[src/rtl/or_reduce_pkg.sv]
`default_nettype none
// ============================================================================
//  Module      : or_reduce_pkg
//  Description : Tree-depth and stage-partitioning helpers for or_reduce_pipe.
//  Revision    : 1.0 - initial release
// ============================================================================
package or_reduce_pkg;

    localparam int c_def_width            = 32;
    localparam int c_def_levels_per_stage = 2;
    localparam int c_def_cnt_w            = 8;

    function automatic int clog2(input int n);
        int r;
        r = 0;
        while ((1 << r) < n) r++;
        return r;
    endfunction

    function automatic int tree_depth(input int width);
        return clog2(width);
    endfunction

    function automatic int num_stages(input int width, input int lps);
        int s;
        s = (tree_depth(width) + lps - 1) / lps;
        return (s < 1) ? 1 : s;
    endfunction

    // Tree level reached at stage boundary b; boundary 0 is the padded input word.
    function automatic int bound_level(input int width, input int lps, input int b);
        int lv;
        lv = b * lps;
        if (lv > tree_depth(width)) lv = tree_depth(width);
        return lv;
    endfunction

    function automatic int bound_width(input int width, input int lps, input int b);
        return 1 << (tree_depth(width) - bound_level(width, lps, b));
    endfunction

    function automatic int bound_offset(input int width, input int lps, input int b);
        int off;
        off = 0;
        for (int j = 0; j < b; j++) off += bound_width(width, lps, j);
        return off;
    endfunction

endpackage
`default_nettype wire

[src/rtl/or_reduce_pipe_stage.sv]
`default_nettype none
// ============================================================================
//  Module      : or_tree_stage
//  Description : LEVELS levels of 2-input OR, optionally followed by an
//                enable-gated register carrying valid/last.
//  Revision    : 1.0 - initial release
// ============================================================================
module or_tree_stage
    import or_reduce_pkg::*;
#(
    parameter int IN_W   = 2,
    parameter int LEVELS = 1,
    parameter int REG_EN = 1,
    parameter int OUT_W  = IN_W >> LEVELS
) (
    input  logic             clock,
    input  logic             reset,
    input  logic             en,
    input  logic             in_valid,
    input  logic             in_last,
    input  logic [IN_W-1:0]  in_data,
    output logic             out_valid,
    output logic             out_last,
    output logic [OUT_W-1:0] out_data
);

    localparam int c_group = 1 << LEVELS;

    logic [OUT_W-1:0] w_red;

    // A reduction over 2^LEVELS bits is exactly LEVELS balanced OR levels.
    for (genvar i = 0; i < OUT_W; i++) begin : g_or
        assign w_red[i] = |in_data[i*c_group +: c_group];
    end

    if (REG_EN != 0) begin : g_reg
        logic             r_valid;
        logic             r_last;
        logic [OUT_W-1:0] r_data;

        always_ff @(posedge clock or posedge reset) begin
            if (reset) begin
                r_valid <= 1'b0;
                r_last  <= 1'b0;
                r_data  <= '0;
            end else if (en) begin
                r_valid <= in_valid;
                r_last  <= in_last;
                r_data  <= w_red;
            end
        end

        assign out_valid = r_valid;
        assign out_last  = r_last;
        assign out_data  = r_data;
    end else begin : g_comb
        // The final stage feeds the output register in the parent directly.
        logic w_unused;
        assign w_unused  = ^{clock, reset, en};
        assign out_valid = in_valid;
        assign out_last  = in_last;
        assign out_data  = w_red;
    end

endmodule
`default_nettype wire

[src/rtl/or_reduce_pipe.sv]
`default_nettype none
// ============================================================================
//  Module      : or_reduce_pipe
//  Description : Pipelined WIDTH-bit OR reduction with valid/ready handshake.
//                Define OR_REDUCE_ACCUM_EN to OR whole frames and count beats.
//  Revision    : 1.0 - initial release
// ============================================================================
module or_reduce_pipe
    import or_reduce_pkg::*;
#(
    parameter int WIDTH            = c_def_width,
    parameter int LEVELS_PER_STAGE = c_def_levels_per_stage,
    parameter int CNT_W            = c_def_cnt_w
) (
    input  logic             clock,
    input  logic             reset,
    input  logic             in_valid,
    output logic             in_ready,
    input  logic [WIDTH-1:0] in_data,
    input  logic             in_last,
    output logic             out_valid,
    input  logic             out_ready,
    output logic             out_any,
    output logic             out_none,
    output logic [CNT_W-1:0] out_beats
);

    localparam int c_depth   = tree_depth(WIDTH);
    localparam int c_pad_w   = 1 << c_depth;
    localparam int c_stages  = num_stages(WIDTH, LEVELS_PER_STAGE);
    localparam int c_chain_w = bound_offset(WIDTH, LEVELS_PER_STAGE, c_stages);

    logic                 w_stall;
    logic                 w_last_in;
    logic [c_chain_w-1:0] w_chain;
    logic [c_stages-1:0]  w_vld;
    logic [c_stages-1:0]  w_lst;
    logic                 w_fin_valid;
    logic                 w_fin_last;
    logic                 w_fin_any;
    logic                 w_load;
    logic                 w_frame_any;
    logic                 r_out_valid;
    logic                 r_out_any;
    logic                 r_out_none;

    assign w_stall  = r_out_valid && !out_ready;
    assign in_ready = !w_stall;
    assign w_vld[0] = in_valid;
    assign w_lst[0] = w_last_in;

    if (c_pad_w > WIDTH) begin : g_pad
        assign w_chain[c_pad_w-1:0] = {{(c_pad_w-WIDTH){1'b0}}, in_data};
    end else begin : g_nopad
        assign w_chain[c_pad_w-1:0] = in_data;
    end

    // w_chain packs the partial-OR vector at every registered stage boundary.
    for (genvar k = 0; k < c_stages; k++) begin : g_stage
        localparam int c_in_w   = bound_width(WIDTH, LEVELS_PER_STAGE, k);
        localparam int c_in_off = bound_offset(WIDTH, LEVELS_PER_STAGE, k);
        localparam int c_lvls   = bound_level(WIDTH, LEVELS_PER_STAGE, k + 1)
                                - bound_level(WIDTH, LEVELS_PER_STAGE, k);

        if (k < c_stages - 1) begin : g_reg
            localparam int c_out_w   = bound_width(WIDTH, LEVELS_PER_STAGE, k + 1);
            localparam int c_out_off = bound_offset(WIDTH, LEVELS_PER_STAGE, k + 1);

            or_tree_stage #(
                .IN_W   (c_in_w),
                .LEVELS (c_lvls),
                .REG_EN (1)
            ) u_stage (
                .clock     (clock),
                .reset     (reset),
                .en        (!w_stall),
                .in_valid  (w_vld[k]),
                .in_last   (w_lst[k]),
                .in_data   (w_chain[c_in_off +: c_in_w]),
                .out_valid (w_vld[k+1]),
                .out_last  (w_lst[k+1]),
                .out_data  (w_chain[c_out_off +: c_out_w])
            );
        end else begin : g_last
            or_tree_stage #(
                .IN_W   (c_in_w),
                .LEVELS (c_lvls),
                .REG_EN (0)
            ) u_stage (
                .clock     (clock),
                .reset     (reset),
                .en        (!w_stall),
                .in_valid  (w_vld[k]),
                .in_last   (w_lst[k]),
                .in_data   (w_chain[c_in_off +: c_in_w]),
                .out_valid (w_fin_valid),
                .out_last  (w_fin_last),
                .out_data  (w_fin_any)
            );
        end
    end

    assign w_load = w_fin_valid && w_fin_last;

`ifdef OR_REDUCE_ACCUM_EN
    localparam logic [CNT_W-1:0] c_cnt_max = '1;

    logic             r_acc_any;
    logic [CNT_W-1:0] r_acc_cnt;
    logic [CNT_W-1:0] r_out_beats;
    logic [CNT_W-1:0] w_frame_cnt;

    assign w_last_in   = in_last;
    assign w_frame_any = r_acc_any | w_fin_any;
    assign w_frame_cnt = (r_acc_cnt == c_cnt_max) ? c_cnt_max : r_acc_cnt + 1'b1;

    // The closing beat clears the accumulator in the same cycle it publishes.
    always_ff @(posedge clock or posedge reset) begin
        if (reset) begin
            r_acc_any   <= 1'b0;
            r_acc_cnt   <= '0;
            r_out_beats <= '0;
        end else if (!w_stall && w_fin_valid) begin
            if (w_fin_last) begin
                r_acc_any   <= 1'b0;
                r_acc_cnt   <= '0;
                r_out_beats <= w_frame_cnt;
            end else begin
                r_acc_any   <= w_frame_any;
                r_acc_cnt   <= w_frame_cnt;
            end
        end
    end

    assign out_beats = r_out_beats;
`else
    localparam logic [CNT_W-1:0] c_cnt_one = CNT_W'(1);

    logic w_unused_last;

    assign w_unused_last = in_last;
    assign w_last_in     = 1'b1;
    assign w_frame_any   = w_fin_any;
    assign out_beats     = c_cnt_one;
`endif

    always_ff @(posedge clock or posedge reset) begin
        if (reset) begin
            r_out_valid <= 1'b0;
            r_out_any   <= 1'b0;
            r_out_none  <= 1'b0;
        end else if (!w_stall) begin
            r_out_valid <= w_load;
            r_out_none  <= w_load && !w_frame_any;
            if (w_load) begin
                r_out_any <= w_frame_any;
            end
        end
    end

    assign out_valid = r_out_valid;
    assign out_any   = r_out_any;
    assign out_none  = r_out_none;

endmodule
`default_nettype wire

[config.mk]
export PLATFORM = asap7
export DESIGN_NAME = or_reduce_pipe
export DESIGN_NICKNAME = d
export VERILOG_FILES = /design/src/rtl/or_reduce_pkg.sv /design/src/rtl/or_reduce_pipe_stage.sv /design/src/rtl/or_reduce_pipe.sv
export SDC_FILE = /design/constraint.sdc
export NUM_CORES = 1
export LEC_CHECK = 0
export BUFFER_PORTS_ARGS = -buffer_cell BUFx4_ASAP7_75t_R
export CORE_UTILIZATION = 45
export CORNER = BC
export CTS_CLUSTER_SIZE = 8
export DETAILED_ROUTE_END_ITERATION = 6
export GPL_TIMING_DRIVEN = 0
export PLACE_DENSITY = 0.78
export SKIP_LAST_GASP = 1
export SLEW_MARGIN = 25
export SYNTH_ARGS = -nofsm -noshare
export SYNTH_HDL_FRONTEND = slang
export SYNTH_HIERARCHICAL = 1
export SYNTH_MINIMUM_KEEP_SIZE = 0
export SYNTH_SLANG_ARGS = --single-unit
[constraint.sdc]
# times in ps, capacitances in fF
create_clock -name clock -period 362 [get_ports clock]
set_input_delay 54.3 -clock clock [delete_from_list [all_inputs] [get_ports clock]]
set_output_delay 54.3 -clock clock [all_outputs]
set_load 1 [all_outputs]
==> results.yml, run 1 <==
clock_network:
  cts_tree: "done"
  cts_root_buf: "BUFx2"
  post-cts-setup-buffers: 0
  cts_sinks: 17
  postCtsHoldBufs: 0
  clk_pin_slew_ps: 21
  cts.path.max_buffers: 2
  post_cts_resized: 0
  clock_latency_ps: 32
  htree_levels: 1
  numCtsBuffers: 3
drt:
  viasPerCell: 4.82
  route.detailed.drc: 0
  ant_nets: 0
  totalWireLength_um: 238
  wire_per_inst_um: 1.22
  drtIter0Drc: 20
  drtPass1Iterations: 3
  dr_total_vias: 940
cells_and_area:
  antenna_cells: 0
  post-route-cell-area_um2: 18.9
  fin_nets: 195
  final_cells: 195
  drive_above_1_share_pct: 47.8
  area_growth_pct: 50.6
sta:
  fmax_mhz: 5330
  finalSetupViolations: 0
  rsz0062_at_grt: "false"
  fin_tns_setup_ps: 0
  max-slew-margin-rel_pct: 80.9
  whs_ps: 24.9
  finClkSkew_ps: 2.30
  fin_crit_ps: 187
  worstMarginPinSlew_ps: 61.2
  hold_viol: 0
  slew_violations: 0
  post-route-period-util_pct: 51.8
pwr:
  ir_drop_v: 0.00403
  power_density_nw_per_um2: 10600
  p_leak_nw: 10.3
logic_synthesis:
  ys_ff_latch: 17
  syn_inst: 92
  synthesis.area_um2: 12.5
  avgSynthCellArea_um2: 0.136
  seq_area_frac_synth_pct: 51.5
  synth.distinct_cells: 16
  yosys_warnings: 35
grt:
  grt_usage_pct: 6.02
  grt_pass1_vias: 989
  grt_pass1_wl_um: 399
  grt_max_degree: 11
  gr-total-overflow: 0
floorplanning:
  fp.dieArea_um2: 52.9
  core_area_um2: 26.9
  num_rows: 19
  start_util_pct: 46.6
  ios: 49
  die_w_um: 7.28
  die_h_um: 7.28
flow_run:
  maxCapViolations: 0
worst_setup_path:
  start_kind: "flip-flop"
  worstSetupPathType: "reg2out"
  cp-end-kind: "primary output"
  required_ps: 308
  path_max_fanout: 6
  cp.arrival_ps: 133
placement:
  place_inst: 191
  place_congestion: 0.485
  io_buffer_count: 39
  postPlaceCellArea_um2: 18.6
  hpwl_um: 217
hold_path:
  worstHoldPathType: "in2async"
run_status:
  run_status: "finished, final reports clean"
==> path summary, 6_finish.rpt <==
kind / startpoint / endpoint / slack [ps] / cells after the start
worst min-delay path: reset / out_valid / 25 / 2
worst max-delay path: out_valid / in_ready / 175 / 2
max in group asynchronous: reset / g_stage[0].g_reg.u_stage/out_data[5] / 311 / 2
worst max register to register: out_valid / g_stage[0].g_reg.u_stage/out_data[6] / 198 / 6
min in group clock: out_none / out_none / 38 / 1
worst min register to register: out_none / out_none / 38 / 1
==> state kept, by name, summed over array words and instances, names as in the netlist <==
signal / count
g_stage.g_reg.u_stage/out_data: 10
g_stage.g_reg.u_stage/out_last: 2
g_stage.g_reg.u_stage/out_valid: 2
out_any: 1
out_none: 1
out_valid: 1
==> layout make-up <==
type / instances / area, um2
well taps: 38 / 1.11
repair buffers: 39 / 3.98
multi-input cells: 35 / 3.76
fillers: 168 / 8.00
flip-flops and latches: 17 / 6.44
inverters: 24 / 1.12
clock buffers: 4 / 0.292
tie cells: 26 / 1.14
plain buffers: 12 / 1.02
==> synth_stat cells <==
library cell | n | share of area [%]
AO22x1 | 1 | 1.0
DFFASRHQNx1 | 17 | 51
INVx1 | 22 | 7.7
TIELOx1 | 1 | 0.35
OR2x2 | 1 | 0.70
NAND2x1 | 5 | 3.5
INVx3 | 1 | 0.58
INVx4 | 1 | 0.70
OR2x6 | 1 | 1.4
BUFx6f | 2 | 2.3
OA211x2 | 1 | 0.93
TIEHIx1 | 3 | 1.0
BUFx2 | 10 | 5.8
OAI21x1 | 1 | 0.93
OR5x1 | 10 | 9.3
OA21x2 | 15 | 12
==> cells by family (layout without fill, tap and decap cells) <==
logic type,count (synthesis),after routing,synth area share (%)
buf+inv,36,79,17.1
flops,17,17,51.5
compound gates,18,18,15.1
simple gates,17,17,14.9
other cells,4,26,1.40
==> metrics by stage <==
stage	setup slack, ps	util [%]	total power [mW]
2_1_floorplan	201	-	0.141
3_3_place_gp	176	69.1	0.165
3_5_place_dp	176	69.1	0.165
4_1_cts	174	70.2	0.200
5_1_grt	170	70.2	0.206
6_report	175	70.2	0.200
==> metal layers <==
metal  part of all wire, %  GRT usage (%)  wire length, um
M5                      10           3.49               24
M4                      14           4.63               34
M6                       0              0                0
M3                      44           11.5              105
M2                      31           10.4               74
M7                       0              0                0
==> cell usage in the layout, fill, tap and decap left out <==
| cell type | count |
|---|---|
| INVx1 | 22 |
| OR2x6 | 1 |
| AO22x1 | 1 |
| INVx4 | 1 |
| OR2x2 | 1 |
| BUFx4 | 39 |
| OA211x2 | 1 |
| NAND2x1 | 5 |
| BUFx6f | 2 |
| OAI21x1 | 1 |
| BUFx2 | 14 |
| OR5x1 | 10 |
| INVx3 | 1 |
| TIELOx1 | 7 |
| TIEHIx1 | 19 |
| DFFASRHQNx1 | 17 |
| OA21x2 | 15 |
==> critical path, stage by stage, from the launching register on <==
cell         delay (ps)
DFFASRHQNx1          48
OR2x2                29
BUFx4                24
==> power by group <==
part / internal, mW / switching [mW] / leakage [nW]
Clock: 0.0148 / 0.0216 / 0.174
Combinational: 0.0444 / 0.0333 / 8.00
Sequential: 0.0785 / 0.00699 / 2.13
Total: 0.138 / 0.0619 / 10.3
Note: power is estimated with default switching activity, not from simulation.
==> inputs of run 2 (changes only) <==
Clock period 362 ps to 180 ps, I/O delays scaled along.
==> results.yml, run 2 (same netlist as run 1, synthesis figures left out) <==
placement:
  place_congestion: 0.485
  pre_cts_ws_ps: 19.9
  hpwl_um: 217
  io_buffer_count: 39
clock_network:
  clock_latency_ps: 32
  cts_sinks: 17
  cts_root_buf: "BUFx2"
  post_cts_resized: 0
  numCtsBuffers: 3
  cts.path.max_buffers: 2
  htree_levels: 1
  cts_tree: "done"
  clk_pin_slew_ps: 21
pwr:
  ir_drop_v: 0.00810
  p_leak_nw: 10.3
  power_density_nw_per_um2: 21200
cells_and_area:
  largest_register_ffs: 10
  area_growth_pct: 51.2
  fin_nets: 196
  layout_common_cells: "39 x BUFx4, 22 x INVx1, 19 x TIEHIx1"
  drive_above_1_share_pct: 48.1
  antenna_cells: 0
  layout_commonest_cell: "BUFx4"
drt:
  viasPerCell: 4.82
  totalWireLength_um: 239
  drtIter0Drc: 23
  dr_total_vias: 944
  ant_nets: 0
  m3_length_um: 106
  wl_m4_um: 33
  drtPass1Iterations: 3
  m2_length_um: 75
  wire_per_inst_um: 1.22
  route.detailed.drc: 0
grt:
  grt_pass1_vias: 995
  grt_max_degree: 11
  grt_pass1_wl_um: 402
  gr-total-overflow: 0
  grt_usage_pct: 6.05
worst_setup_path:
  crit_path_frequent_cell: "BUFx6f"
  cp_slowest_cell: "DFFASRHQNx1"
  worstSetupPathType: "reg2reg"
  required_ps: 200
  cpPeakStageDelay_ps: 48
  cp_top_family: "flip-flops"
  cp.arrival_ps: 185
  cp-end-kind: "flip-flop"
  path_cells: "OR2x2 -> BUFx6f -> INVx3 -> BUFx6f -> OR5x1 -> OA21x2"
  path_max_fanout: 10
  path_buf_inv: 3
  start_kind: "flip-flop"
floorplanning:
  ios: 49
  die_h_um: 7.28
  num_rows: 19
  fp.dieArea_um2: 52.9
  start_util_pct: 46.6
  die_w_um: 7.28
  core_area_um2: 26.9
run_status:
  run_status: "finished, final reports clean"
sta:
  slew_violations: 0
  finalSetupViolations: 0
  setup_ws_ps: 15.6
  fmax_mhz: 6080
  finClkSkew_ps: 2.30
  fin_tns_setup_ps: 0
  fin_crit_ps: 164
  hold_viol: 0
  max-slew-margin-rel_pct: 80.9
  worstMarginPinSlew_ps: 61.2
  post-route-period-util_pct: 91.3
  rsz0062_at_grt: "false"
flow_run:
  maxCapViolations: 0
hold_path:
  worstHoldPathType: "in2async"
run 2: cell count changes in the layout (fill, tap and decap cells not counted):
cell   previous run  this run
BUFx2            14        15
run 2: tightest hold or removal path, stage by stage:
cell,delay (ps)
BUFx2,10
BUFx4,18
INVx1,11
run 2: final timing paths:
check	to	depth (start not counted)	slack, ps	from
max	g_stage[0].g_reg.u_stage/out_data[6]	6	16	out_valid
min	out_valid	3	9	reset
max reg2reg	g_stage[0].g_reg.u_stage/out_data[6]	6	16	out_valid
min reg2reg	out_none	1	38	out_none
max in group asynchronous	g_stage[0].g_reg.u_stage/out_data[5]	3	144	reset
min in group clock	g_stage[0].g_reg.u_stage/out_valid	2	12	in_valid
run 2: what timing repair did:
item	CTS	global route
hold buffers	1	0
setup buffers	0	0
endpoints found under the hold margin	7	0
run 2: where the power goes:
| group | internal [mW] | switching [mW] |
|---|---|---|
| Clock | 0.0297 | 0.0435 |
| Combinational | 0.0897 | 0.0671 |
| Sequential | 0.158 | 0.0141 |
run 2: per-layer routing:
| layer | vias up | part of all wire, % | track usage, % |
|---|---|---|---|
| M2 | 468 | 31 | 10.4 |
| M1 | 391 | - | - |
| M5 | 0 | 10 | 3.49 |
| M3 | 61 | 44 | 11.7 |
| M4 | 24 | 14 | 4.63 |
| M7 | - | 0 | 0 |
| M6 | 0 | 0 | 0 |
run 2: layout make-up:
cell class / count / area [um2]
clock buffer: 4 / 0.292
tie: 26 / 1.14
buffer: 12 / 1.02
inverter: 24 / 1.12
multi-input combinational: 35 / 3.76
sequential: 17 / 6.44
tap: 38 / 1.11
timing repair buffer: 40 / 4.05
fill: 167 / 7.93
run 2: through the flow:
step | cell area [um2] | hold WS, ps | util (%) | instances | power, mW
after floorplan | 13.5 | 17.7 | - | 114 | 0.284
after global placement | 18.6 | 38.1 | 69.1 | 191 | 0.331
after detailed placement | 18.6 | 38.3 | 69.1 | 191 | 0.333
after CTS | 18.9 | 9.43 | 70.5 | 196 | 0.404
after global routing | 18.9 | 8.53 | 70.5 | 196 | 0.416
final | 18.9 | 9.42 | 70.5 | 196 | 0.402
==> inputs of run 3 (changes only) <==
Settings changed: CORE_UTILIZATION 45 to 42, PLACE_DENSITY 0.78 to 0.77.
Clock period 180 ps to 150 ps, I/O delays scaled along.
==> results.yml, run 3 (same netlist as run 1, synthesis figures left out) <==
cells_and_area:
  area_growth_pct: 54.7
  final_cells: 197
  postLayoutCoreUtil_pct: 69.9
  layout_commonest_cell: "BUFx4"
  antenna_cells: 0
  layout_common_cells: "38 x BUFx4, 21 x INVx1, 19 x TIEHIx1"
  num-fill-cells: 156
  fin_nets: 197
  drive_above_1_share_pct: 49.1
  largest_register_ffs: 10
clock_network:
  htree_levels: 1
  numCtsBuffers: 3
  clock_latency_ps: 32
  clk_pin_slew_ps: 22
  cts_root_buf: "BUFx2"
  cts_tree: "done"
  cts_sinks: 17
  cts.path.max_buffers: 2
floorplanning:
  num_rows: 19
  ios: 49
  core_area_um2: 27.7
  die_w_um: 7.46
  fp.dieArea_um2: 55.7
  die_h_um: 7.46
  start_util_pct: 45.2
pwr:
  power_density_nw_per_um2: 28000
  p_leak_nw: 11.0
  pwr-share-seq_pct: 38.0
  ir_drop_v: 0.0147
  internal_power_uw: 383
  p_clk_share_pct: 23.3
  switching_share_pct: 29.4
  pwr-share-comb_pct: 38.7
  p_total_uw: 543
  switching_power_uw: 160
flow_run:
  maxCapViolations: 0
grt:
  grt_usage_pct: 5.72
  grt_pass1_wl_um: 423
  grt_max_degree: 13
  grt_pass1_vias: 1038
  gr-total-overflow: 0
hold_path:
  worstHoldPathType: "in2async"
drt:
  drtIter0Drc: 7
  viasPerCell: 4.91
  m2_length_um: 86
  ant_nets: 0
  wire_per_inst_um: 1.22
  totalWireLength_um: 241
  drtPass1Iterations: 2
  wl_m4_um: 28
  m3_length_um: 107
  dr_total_vias: 967
  route.detailed.drc: 0
sta:
  max-slew-margin-rel_pct: 79.6
  rsz0062_at_grt: "false"
  fin_crit_ps: 143
  fin_tns_setup_ps: 0
  fmax_mhz: 6970
  slew_violations: 0
  hold_viol: 0
  setup_ws_ps: 6.51
  worstMarginPinSlew_ps: 65.4
  finClkSkew_ps: 2.12
  post-route-period-util_pct: 95.7
  finalSetupViolations: 0
worst_setup_path:
  start_kind: "flip-flop"
  cp.arrival_ps: 121
  required_ps: 128
  worstSetupPathType: "reg2out"
  cp-end-kind: "primary output"
  path_max_fanout: 2
placement:
  io_buffer_count: 39
  hpwl_um: 214
  place_congestion: 0.484
  pre_cts_ws_ps: -6.10
  place_inst: 191
run_status:
  run_status: "finished, final reports clean"
run 3: routing by layer:
metal | up-vias | global-route usage [%] | share of wire (%)
M1 | 393 | - | -
M2 | 487 | 10.4 | 36
M3 | 64 | 11.2 | 44
M4 | 23 | 3.91 | 12
M5 | 0 | 2.66 | 7.9
M6 | 0 | 0 | 0
M7 | - | 0 | 0
run 3: critical path, cell delays in order, from the launching register on:
cell,delay (ps)
DFFASRHQNx1,48
BUFx3,18
INVx2,5
BUFx4,17
run 3: worst paths after layout:
path / from / to / slack (ps) / cells past startpoint
max: out_valid / out_valid / 7 / 3
min: reset / out_valid / 4 / 3
max reg2reg: out_valid / g_stage[0].g_reg.u_stage/out_data[0] / 8 / 5
min reg2reg: out_none / out_none / 38 / 1
max in group asynchronous: reset / g_stage[0].g_reg.u_stage/out_data[7] / 117 / 3
min in group clock: in_valid / g_stage[0].g_reg.u_stage/out_valid / 7 / 2
run 3: through the flow:
step           cell area (um2)  hold slack, ps
2_1_floorplan             13.6            13.2
3_3_place_gp              18.7            35.2
3_5_place_dp              18.7            36.2
4_1_cts                   19.3            4.15
5_1_grt                   19.4            3.57
6_report                  19.4            4.33
run 3: repair_timing:
item,in CTS,in global routing
hold endpoints to repair,7,0
hold buffers,1,0
endpoints found under the setup margin,9,10
gates resized for setup,2,2
setup buffers,1,1
pin swaps,1,1
run 3: final cells by class:
cell class                 count  area [um2]  area share, %
sequential                    17        6.44           33.3
buffer                        11       0.991           5.12
multi-input combinational     35        3.85           19.9
clock buffer                   4       0.452           2.33
inverter                      24        1.15           5.94
tie                           26        1.14           5.87
timing repair buffer          42        4.24           21.9
tap                           38        1.11           5.72
run 3: power by group through the flow:
stage | clock, mW | combinational, mW | sequential [mW]
floorplan | 0 | 0.136 | 0.211
global placement | 0 | 0.191 | 0.212
detailed placement | 0 | 0.193 | 0.213
CTS | 0.127 | 0.198 | 0.208
global route | 0.131 | 0.220 | 0.208
finish | 0.127 | 0.210 | 0.207
